$ cat config.mk
export PLATFORM = asap7
export DESIGN_NAME = shift_sequencer
export DESIGN_NICKNAME = d
export VERILOG_FILES = /design/src/rtl/shift_sequencer.sv
export SDC_FILE = /design/constraint.sdc
export NUM_CORES = 1
export LEC_CHECK = 0
export ABC_CLOCK_PERIOD_IN_PS = 254
export BUFFER_PORTS_ARGS = -buffer_cell BUFx4_ASAP7_75t_R
export CAP_MARGIN = 15
export CORE_MARGIN = 1
export CORE_UTILIZATION = 35
export CORNER = TC
export DETAILED_ROUTE_END_ITERATION = 16
export GPL_TIMING_DRIVEN = 0
export RECOVER_POWER = 50
export SLEW_MARGIN = 20
export SYNTH_ARGS = -nofsm -noshare
export SYNTH_HDL_FRONTEND = slang
export SYNTH_SLANG_ARGS = --single-unit
$ cat constraint.sdc
# times in ps, capacitances in fF
create_clock -name clk -period 254 [get_ports clk]
set_input_delay 38.1 -clock clk [delete_from_list [all_inputs] [get_ports clk]]
set_output_delay 38.1 -clock clk [all_outputs]
set_load 10 [all_outputs]
$ cat src/rtl/shift_sequencer.sv
// Iterative shift unit: one handshaked command, one step per clock, result held until taken.
// Optional SHIFT_SEQ_FASTSTEP_EN: 4-bit steps while the remaining count is >= 4.
module shift_sequencer #(
  parameter int WIDTH = 32,
  parameter int AMT_W = 5
) (
  input  logic             clk,
  input  logic             rst,
  input  logic             start_valid,
  output logic             start_ready,
  input  logic [WIDTH-1:0] a,
  input  logic [AMT_W-1:0] shamt,
  input  logic             op1,
  input  logic             op2,
  output logic             done_valid,
  input  logic             done_ready,
  output logic [WIDTH-1:0] res,
  output logic             busy
);

  typedef enum logic [1:0] {
    IDLE  = 2'd0,
    SHIFT = 2'd1,
    DONE  = 2'd2
  } state_t;

  localparam logic [AMT_W-1:0] ONE  = AMT_W'(1);
  localparam logic [AMT_W-1:0] ZERO = '0;

  state_t           r_state;
  state_t           w_state_nxt;
  logic [WIDTH-1:0] r_res;
  logic [AMT_W-1:0] r_count;
  logic [1:0]       r_op;
  logic [AMT_W-1:0] w_step;
  logic [AMT_W-1:0] w_count_nxt;
  logic [WIDTH-1:0] w_shifted;
  logic             w_accept;

`ifdef SHIFT_SEQ_FASTSTEP_EN
  localparam logic [AMT_W-1:0] FOUR = AMT_W'(4);
  // Coarse steps first; the last few bits go one at a time, so count never underflows.
  assign w_step = (r_count >= FOUR) ? FOUR : ONE;
`else
  assign w_step = ONE;
`endif

  assign w_count_nxt = r_count - w_step;
  assign w_accept    = start_valid && (r_state == IDLE);

  always_comb begin
    w_shifted = r_res << w_step;
    unique case (r_op)
      2'b01:   w_shifted = r_res >> w_step;
      2'b10:   w_shifted = $signed(r_res) >>> w_step;
      default: w_shifted = r_res << w_step;
    endcase
  end

  always_comb begin
    w_state_nxt = r_state;
    unique case (r_state)
      IDLE: begin
        if (start_valid) begin
          w_state_nxt = (shamt == ZERO) ? DONE : SHIFT;
        end
      end
      SHIFT: begin
        if (w_count_nxt == ZERO) begin
          w_state_nxt = DONE;
        end
      end
      DONE: begin
        if (done_ready) begin
          w_state_nxt = IDLE;
        end
      end
      default: w_state_nxt = IDLE;
    endcase
  end

  always_ff @(posedge clk or posedge rst) begin
    if (rst) begin
      r_state <= IDLE;
    end else begin
      r_state <= w_state_nxt;
    end
  end

  always_ff @(posedge clk or posedge rst) begin
    if (rst) begin
      r_res   <= '0;
      r_count <= '0;
      r_op    <= '0;
    end else if (w_accept) begin
      r_res   <= a;
      r_count <= shamt;
      r_op    <= {op2, op1};
    end else if (r_state == SHIFT) begin
      r_res   <= w_shifted;
      r_count <= w_count_nxt;
    end
  end

  assign start_ready = (r_state == IDLE);
  assign done_valid  = (r_state == DONE);
  assign busy        = (r_state != IDLE);
  assign res         = r_res;

endmodule
# After elaboration in Yosys (flattened, before gate mapping)
# Index checks and enable logic that the tools add are counted.
# totals
register_bits	41
latchBits	0
ram_bits	0
romBits	0
in_bits	43
out_inout_bits	35
word_cells	32
memories	0
# op_classes
addsub	1
mul	0
div	0
order_cmp	0
eq_ne	8
shifts	0
mux	10
bitwise_logic	0
n_reduce_logical	8
# op_table
op	n
32-bit two-way mux	2
32-bit case mux with 2 select lines	1
5-bit zero test	2
5-bit two-way mux	2
2-bit two-way mux	4
2-bit inequality test, second input constant	3
2-bit case mux with 3 select lines	1
5-bit by 1-bit subtractor with 5-bit output, second input constant	1
2-bit by 1-bit == test with 1-bit output, second input constant	2
2-bit == test, second input constant	2
2-bit nonzero test	2
3-bit AND reduction	1
2-bit zero test	1
2-bit by 1-bit inequality test with 1-bit output, second input constant	1
2-bit AND reduction	1
1-bit logical AND	1

# Longest topological paths before layout
# Gate-level depths: netlist of the first run.
# logic_depth
ltp_word	4
depth_mapped	5
ltp_nobuf	4

# Worst setup path before layout of the first run
# No wires, ideal clock.
# synth_timing
path_kind	reg2reg
start	register r_op[1]
end	register r_res[23], in the netlist res[23]
setup_time_ps	24.4
arrival_time_ps	201.6
required_ps	229.6
path_slack_ps	28.1
path_stages_with_launch	6
path_buffers	1
period_less_slack_ps	225.9
cell_sequence	DFFASRHQNx1 > XNOR2x1 > BUFx3 > NAND2x1 > AO21x1 > AO32x1
# synth_between
elab_chain_len	4
word_cells_on_any_way	5
classes_between	eq/ne: 2; mux: 3
# synth_lines
element	line_no	text
start, declared	34	logic [1:0] r_op;
start signal, assigned	98	r_op <= {op2, op1};
2-bit == test / 2-bit by 1-bit == test with 1-bit output (equally long branches)	53	unique case (r_op)
32-bit case mux with 2 select lines *	53	
32-bit two-way mux *	99	end else if (r_state == SHIFT) begin
32-bit two-way mux *	95	end else if (w_accept) begin
end signal, assigned	100	r_res <= w_shifted;
end, declared	32	logic [WIDTH-1:0] r_res;
# Mark *: on every way between the ends. The rest lies on a longest branch, timed or not. The select of a mux whose other input is x is not followed.
# A chain may end at the register's enable or synchronous reset.

# Worst setup path in the final report of the first run
# layout_timing
start	register r_state[0]
end	output done_valid
# layout_between
elab_chain_len	1
# layout_lines
element	line_no	text
start, declared	30	state_t r_state;
start signal, assigned	86	r_state <= w_state_nxt;
2-bit == test	106	assign done_valid = (r_state == DONE);
end, declared	15	output logic done_valid,
# Every way passes these cells.

==> results of run 1 <==
layer usage:
metal  vias to the layer above  global-route usage
M1                        1167                   -
M4                          47              0.0238
M2                        1715               0.192
M5                           0              0.0224
M3                         195               0.153
M7                           -                   0
M6                           0                   0
worst max-delay path, cell delays in order (launching register included):
cell         delay (ps)
DFFASRHQNx1          72
INVx2                15
BUFx4f               26
NOR2x2               14
BUFx6f               24
flip-flops by register name, summed over array words and instances (netlist names):
name / count
r_op: 2
r_count: 5
res: 32
r_state: 2
layout make-up:
class	count	area (um^2)	share of cell area
multi-input combinational	167	17.1	0.347
timing repair buffer	83	8.44	0.171
tie	41	1.79	0.0363
clock buffer	7	0.612	0.0124
tap	74	2.16	0.0436
inverter	43	1.91	0.0386
buffer	21	1.84	0.0372
sequential	41	15.5	0.314
path summary, 6_finish.rpt:
check                      depth (start not counted)                   start  slack (ps)                     end
hold / removal                                     3                   a[31]           4     res[31]$_DFFE_PP0P_
min in group asynchronous                          3                     rst          37  r_count[3]$_DFFE_PP0P_
max in group asynchronous                          4                     rst          96     res[25]$_DFFE_PP0P_
setup / recovery                                   4  r_state[0]$_DFFE_PP0P_           9              done_valid
hold reg to reg                                    2  r_count[4]$_DFFE_PP0P_          74  r_count[4]$_DFFE_PP0P_
setup reg to reg                                   6  r_state[0]$_DFFE_PP0P_           9     res[27]$_DFFE_PP0P_
metrics by stage:
step	hold slack [ps]	utilization	cell area, um^2	worst slack, ps
global placement	68.4	0.476	48.0	8.42
finish	3.52	0.490	49.4	8.93
global route	0.334	0.490	49.4	-0.644
CTS	1.00	0.488	49.2	0.842
floorplan	42.5	-	38.0	28.1
detailed placement	67.1	0.479	48.3	9.90
repair_timing:
item,in CTS,in global routing
hold buffers,0,2
endpoints found under the setup margin,2,15
resized for setup,5,9
hold endpoints to repair,0,18
setup buffers,2,1
cells in the final DEF (no fill, tap or decap), types with 3 or more instances in the layout:
cell type and count:
AO21x1 45, AO221x1 12, AO32x1 25, BUFx2 19, BUFx3 11, BUFx4 74
BUFx6f 4, DFFASRHQNx1 41, INVx1 41, NAND2x1 52, OA211x2 11, OA21x2 3
TIEHIx1 41
power breakdown:
group | internal [W] | switching (W)
Sequential | 0.000354 | 0.0000985
Combinational | 0.000574 | 0.000789
Clock | 0.0000372 | 0.0000609
Total | 0.000965 | 0.000948
logic make-up after synthesis:
family | share of synthesized area
DFF | 0.429
and+or+nand+nor | 0.163
other | 0.00121
xor gates and xnor gates | 0.00925
AOI/OAI and AO/OA | 0.297
buffers and inverters | 0.100
==> run summary, run 1 <==
Status: finished clean
Worst Clk Skew: 4.80 ps
Ratio of cells with drive above 1 in the final layout: 0.333
Final Max Tran Viols: 0
Clock buffer count from CTS: 5
H-tree Lvls: 2
Cell with the most instances after synthesis: NAND2x1
DR WL/cell: 2.04 um
Top FF cell, synth: DFFASRHQNx1
Core ar.: 101 um^2
Avg Cell Area, Syn: 0.133 um^2
Via Count: 3124
Layout Nets: 446
Worst path required time: 216 ps
Crit Path Category: reg -> out
Die Wd: 12.2 um
Clk slew on worst S/H paths: 37 ps
P per Cell Area: 38700 nW/um^2
I/O Buffers: 77
Area share of the largest cell type after synthesis: 0.429
First-pass GRT wire length: 1500 um
Clock sink total: 41
P&R area growth vs syn: 36.4%
DRC Markers: 0
Yosys warnings: 1
Yosys cell types: 26
Top layer in use: M5
DRT antenna net count: 0
Most common library cells after synthesis: NAND2x1, AO21x1, INVx1, DFFASRHQNx1, AO32x1
GP Congestion: 0.554
GR Overflow Total: 0
Global Route Usage Sum: 0.0798
Die Ht: 12.2 um
CTS tree: built
Worst min path class: in -> reg
Setup-failing EPs final: 0
DRT Wirelength: 974 um
WL M2: 401 um
M3 Wirelength: 444 um
Diodes inserted: 0
Synth async-reset ratio: 1.00
Post-route minimum period: 245 ps
Tot Pwr: 0.00191 W
Fillers: 587
Leak: 34.0 nW
Seq/Total Area, Yosys: 0.429
Placed cell count: 465
CTS Root Cell: BUFx2
CP endpoint kind: output pin
Final Cycle Share: 0.965
Largest net degree at the start of global routing: 25
Worst setup SP type: register
M4 routed WL: 91 um
Clock Tree Buf Depth: 2
Core Rows: 37
Max VDD drop: 9.09 mV
Mapped Cells: 273
Die area: 148 um^2
Worst-skew pair later-pin latency: 54 ps
Area leader, netlist: DFFASRHQNx1
Worst Max-Slew Pin Slew: 144 ps
Top post-synthesis cells by area: DFFASRHQNx1, NAND2x1, AO21x1, AO32x1, INVx1
Drt first-iter violations: 102
Relative slew slack: 0.549
RSZ-0062 raised after global routing: true
Critical Path Fanout Max: 10
Dpl hpwl: 725 um
Area of the mapped netlist: 36.2 um^2
Crit path DAT: 207 ps
Starting Density: 0.359
Non-Filler Instances: 477
Setup_tns: 0 ps
Vias in the first global route: 2956
Max cap viols: 0
I/O pin count: 78
Via density: 6.55
FF+latch count, synth: 41
Max frequency: 4080 MHz
Pre-antenna DRT Iters: 3
Fin. Hold Viols: 0
No activity file was read; power rests on OpenSTA's default activity.
==> inputs of run 2 (changes only) <==
Settings changed: ABC_AREA set to 1.
==> run summary, run 2 <==
Worst path required time: 294 ps
Worst min path class: in -> reg
Vias in the first global route: 3285
Max FFs per register: 32
Setup-failing EPs final: 0
Final Cycle Share: 0.980
Largest net degree at the start of global routing: 25
Most frequent cells in the layout: OAI21x1, BUFx4, NAND2x1, DFFASRHQNx1, TIEHIx1
Avg Cell Area, Syn: 0.133 um^2
Cell with the most instances after synthesis: OAI21x1
Top FF cell, synth: DFFASRHQNx1
Max frequency: 4020 MHz
CTS tree: built
Pre-antenna DRT Iters: 2
Final Max Tran Viols: 0
Crit Path Category: reg -> reg
CP top delay family: flip-flops
Core ar.: 124 um^2
Max VDD drop: 15.0 mV
Die Ht: 13.2 um
Ratio of cells with drive above 1 in the final layout: 0.289
Leak: 40.2 nW
Most common cell after layout, fill and taps aside: OAI21x1
Synth async-reset ratio: 1.00
CTS Root Cell: BUFx4
Placed cell count: 530
Mapped Cells: 330
Clock Tree Buf Depth: 2
Max incr delay on CP: 83 ps
DR WL/cell: 1.92 um
Clock sink total: 41
GR Overflow Total: 0
Diodes inserted: 0
Starting Density: 0.356
Drt first-iter violations: 72
Post-route minimum period: 249 ps
Post-place setup slack: -21.6 ps
CP endpoint kind: register
Post-synthesis xor/xnor area fraction: 0.00728
Via Count: 3400
P per Cell Area: 37700 nW/um^2
Relative slew slack: 0.493
Bufs and invs on worst path: 3
DRC Markers: 0
M3 Wirelength: 510 um
Area of the mapped netlist: 44.0 um^2
P&R area growth vs syn: 31.1%
Max cap viols: 0
Yosys warnings: 1
Worst-skew pair later-pin latency: 58 ps
DRT Wirelength: 1050 um
Critical Path Fanout Max: 10
First-pass GRT wire length: 1670 um
Status: finished clean
Yosys cell types: 27
Core Rows: 41
Worst Clk Skew: 4.04 ps
Layout Nets: 506
WL M2: 429 um
Crit path DAT: 289 ps
Area leader, netlist: DFFASRHQNx1
Worst Max-Slew Pin Slew: 162 ps
DRT antenna net count: 0
Via density: 6.23
Tot Pwr: 0.00218 W
I/O pin count: 78
Non-Filler Instances: 546
H-tree Lvls: 2
Adder-cell area share of the yosys netlist: 0
Fin. Hold Viols: 0
I/O Buffers: 77
FF+latch count, synth: 41
Area share of the largest cell type after synthesis: 0.353
GP Congestion: 0.531
Dpl hpwl: 798 um
Die Wd: 13.2 um
Clock buffer count from CTS: 5
M4 routed WL: 66 um
Largest family of logic cells by synthesized area: compound AO/OA/AOI/OAI gates
Compound-gate portion of the synthesized area: 0.346
Top post-synthesis cells by area: DFFASRHQNx1, OAI21x1, NAND2x1, AOI21x1, NOR2x1
Most used cell, CP: OAI21x1
CP max stage cell: DFFASRHQNx1
Worst path cell trace: INVx2 > OAI21x1 > INVx2 > BUFx4f > OAI21x1 > OAI21x1
Clk slew on worst S/H paths: 27 ps
Die area: 175 um^2
RSZ-0062 raised after global routing: true
Worst setup SP type: register
Simple-gate share of the synthesized area: 0.193
CTS Hold Bufs: 0
Global Route Usage Sum: 0.0751
Seq/Total Area, Yosys: 0.353
Worst Slack Setup Final: 4.99 ps
Top layer in use: M5
Most common library cells after synthesis: OAI21x1, NAND2x1, DFFASRHQNx1, INVx1, AOI21x1
## run 2: cell types whose count changed in the layout (fill, tap and decap cells not counted), sizes merged, moves of 3 or more
cell   previous run  this run
AO32             25         0
AOI22             2        11
OAI21             0        81
NOR3              0         4
AND2              3         7
NOR2              3        22
INV              43        46
OA211            11         0
AND3              3         0
AO21             45        11
OR3               0         3
AO221            12         0
AOI21             1        24
## run 2: path summary, 6_finish.rpt
check	startpoint	end	slack, ps	cells past startpoint
setup / recovery	r_state[0]$_DFFE_PP0P_	res[5]$_DFFE_PP0P_	5	6
hold / removal	a[22]	res[22]$_DFFE_PP0P_	2	3
setup reg to reg	r_state[0]$_DFFE_PP0P_	res[5]$_DFFE_PP0P_	5	6
hold reg to reg	res[0]$_DFFE_PP0P_	res[0]$_DFFE_PP0P_	64	1
max in group asynchronous	rst	res[16]$_DFFE_PP0P_	110	3
min in group asynchronous	rst	res[9]$_DFFE_PP0P_	24	2
## run 2: cell families after synthesis
group                  Yosys count
flip-flops                      41
XOR/XNOR                         2
buffers and inverters           65
other                            1
AO/OA/AOI/OAI                  130
AND/OR/NAND/NOR                 91
## run 2: cell type report
type	count	area, um^2
clock buffer	6	0.685
sequential	41	15.5
clock inverter	2	0.160
tie	41	1.79
inverter	44	1.98
timing repair buffer	86	8.69
fill	678	66.0
multi-input combinational	223	24.1
buffer	21	2.42
tap	82	2.39
## run 2: routing by layer
metal	global-route usage	vias up
M7	0	-
M1	-	1299
M6	0	0
M3	0.150	182
M5	0.0216	0
M2	0.177	1872
M4	0.0192	47
## run 2: metrics by stage
step | area [um^2] | hold WS [ps] | util | setup TNS (ps)
2_1_floorplan | 45.8 | 42.1 | - | 0
3_3_place_gp | 56.0 | 65.0 | 0.453 | -291
3_5_place_dp | 56.4 | 64.7 | 0.456 | -352
4_1_cts | 57.9 | 2.05 | 0.468 | 0
5_1_grt | 57.7 | 0.544 | 0.466 | -46.5
6_report | 57.7 | 2.30 | 0.466 | 0
## run 2: worst reg2reg max path: cells and delay by family, from the launching register on
kind                   cells  stage delay (ps)
AO/OA/AOI/OAI              3               66
flip-flops                 1               83
buffers and inverters      3               84
## run 2: what timing repair did
item	CTS	global route
hold endpoints to repair	0	0
setup endpoints to repair	26	31
gates resized for setup	2	2
setup buffers	7	1
pin swaps	2	1
## run 2: power by group
part | internal, W | switching, W | leakage, nW
sequential | 0.000345 | 0.000106 | 7.16
clock | 0.0000524 | 0.0000675 | 1.01
combinational | 0.000563 | 0.00104 | 32.1
total | 0.000961 | 0.00121 | 40.2
==> inputs of run 3 (changes only) <==
Settings changed: CORE_ASPECT_RATIO set to 1.75.
==> run summary, run 3 (same netlist as run 2, synthesis figures left out) <==
Worst setup SP type: register
I/O Buffers: 77
Relative slew slack: 0.495
Net Sw Power: 0.00121 W
M4 routed WL: 63 um
Non-Filler Instances: 567
FF-to-FF Start: r_op[1]$_DFFE_PP0P_
RSZ-0062 raised after global routing: false
Clock buffer count from CTS: 5
DRT Wirelength: 1100 um
CP endpoint kind: output pin
Placed cell count: 556
Drt first-iter violations: 49
DRC Markers: 0
Critical Path Fanout Max: 7
Worst path required time: 216 ps
Hold worst-path end: res[15]$_DFFE_PP0P_
H-tree Lvls: 2
Max VDD drop: 6.82 mV
Crit path DAT: 208 ps
P per Cell Area: 37300 nW/um^2
M3 Wirelength: 627 um
WL M2: 364 um
Clock sink total: 41
Via Count: 3384
Reg-to-reg slack, setup: 8 ps
Max frequency: 4060 MHz
Final Hold Slack: 2.76 ps
Internal: 0.000948 W
Dpl hpwl: 866 um
R2R Path End: res[24]$_DFFE_PP0P_
Final Max Tran Viols: 0
DRT antenna net count: 0
Worst-skew pair later-pin latency: 57 ps
Crit Path Category: reg -> out
Worst r2r path cells: 5
CTS Root Cell: BUFx4
Max FFs per register: 32
P&R area growth vs syn: 31.7%
Combinational Power Share: 0.736
Clock Tree Buf Depth: 2
Hold Crit Depth: 3
Die Wd: 10.5 um
Most frequent cells in the layout: OAI21x1, BUFx4, NAND2x1
Fin. Hold Viols: 0
Most common cell after layout, fill and taps aside: OAI21x1
Max cap viols: 0
Global Route Usage Sum: 0.0792
Via density: 5.97
Switching power share of the total: 0.562
DR WL/cell: 1.95 um
Starting Density: 0.359
Setup_tns: 0 ps
Worst min path class: in -> reg
Status: finished clean
Clock network fraction of design power: 0.056
Reg power frac: 0.208
HP Start: a[15]
Final Cycle Share: 0.970
Final Core Density: 0.472
Worst Max-Slew Pin Slew: 162 ps
CTS tree: built
Ratio of cells with drive above 1 in the final layout: 0.279
Largest net degree at the start of global routing: 25
I/O pin count: 78
Core Rows: 54
Worst Clk Skew: 3.35 ps
Diodes inserted: 0
Pre-antenna DRT Iters: 3
Core ar.: 123 um^2
Die Ht: 16.8 um
Vias in the first global route: 3488
GP Congestion: 0.548
Leak: 39.6 nW
Die area: 176 um^2
Clk slew on worst S/H paths: 26 ps
Setup-failing EPs final: 0
First-pass GRT wire length: 1740 um
GR Overflow Total: 0
Post-route minimum period: 246 ps
Layout Nets: 501
==> run 3: cell types whose count changed in the layout (fill, tap and decap cells not counted), sizes merged <==
cell / change
INV: -1
BUF: -4
==> run 3: power by group through the flow <==
stage,logic (W),clock network (W),registers [W]
2_1_floorplan,0.00129,0,0.000447
3_3_place_gp,0.00157,0,0.000462
3_5_place_dp,0.00158,0,0.000463
4_1_cts,0.00160,0.000124,0.000451
5_1_grt,0.00166,0.000128,0.000458
6_report,0.00159,0.000121,0.000450
==> run 3: what timing repair did <==
action,CTS,global route
gates resized for setup,0,4
gates cloned,0,0
hold buffers,0,0
setup buffers,3,0
endpoints found under the setup margin,26,11
==> run 3: per-layer routing <==
layer | track usage | share of wire | up-vias
M1 | - | - | 1289
M2 | 0.145 | 0.33 | 1903
M3 | 0.187 | 0.57 | 144
M4 | 0.0188 | 0.057 | 48
M5 | 0.0298 | 0.043 | 0
M6 | 0 | 0 | 0
M7 | 0 | 0 | -
==> run 3: worst max-delay path: stages, from the launching register on <==
cell and delay, ps:
DFFASRHQNx1 63, BUFx6f 27, AND2x4 24, BUFx4 36
==> run 3: area by class of cell <==
class                   count  area, um^2
plain buffers              21        2.46
clock buffers               7       0.758
clock inverters             1      0.0729
fillers                   711        64.8
inverters                  44        1.98
multi-input cells         223        24.1
flip-flops and latches     41        15.5
well taps                 108        3.15
tie cells                  41        1.79
repair buffers             81        8.18
==> run 3: worst max path at each step <==
stage | start | endpoint | cells after the start | slack [ps]
final | r_state[1]$_DFFE_PP0P_ | start_ready | 3 | 8
after global routing | r_state[1]$_DFFE_PP0P_ | start_ready | 3 | 0.9
after CTS | r_state[1]$_DFFE_PP0P_ | busy | 3 | 2
after detailed placement | r_state[0]$_DFFE_PP0P_ | res[13]$_DFFE_PP0P_ | 6 | -22
after global placement | r_state[0]$_DFFE_PP0P_ | res[3]$_DFFE_PP0P_ | 6 | -19
after floorplan | r_state[0]$_DFFE_PP0P_ | r_op[1]$_DFFE_PP0P_ | 5 | 0.2
==> run 3: per-stage QoR <==
step,area (um^2),total power [W],setup WS (ps)
after floorplan,45.8,0.00174,0.212
after global placement,56.8,0.00203,-18.8
after CTS,58.2,0.00218,1.72
after detailed placement,57.1,0.00205,-22.2
after global routing,58.0,0.00225,0.916
final,58.0,0.00216,7.66
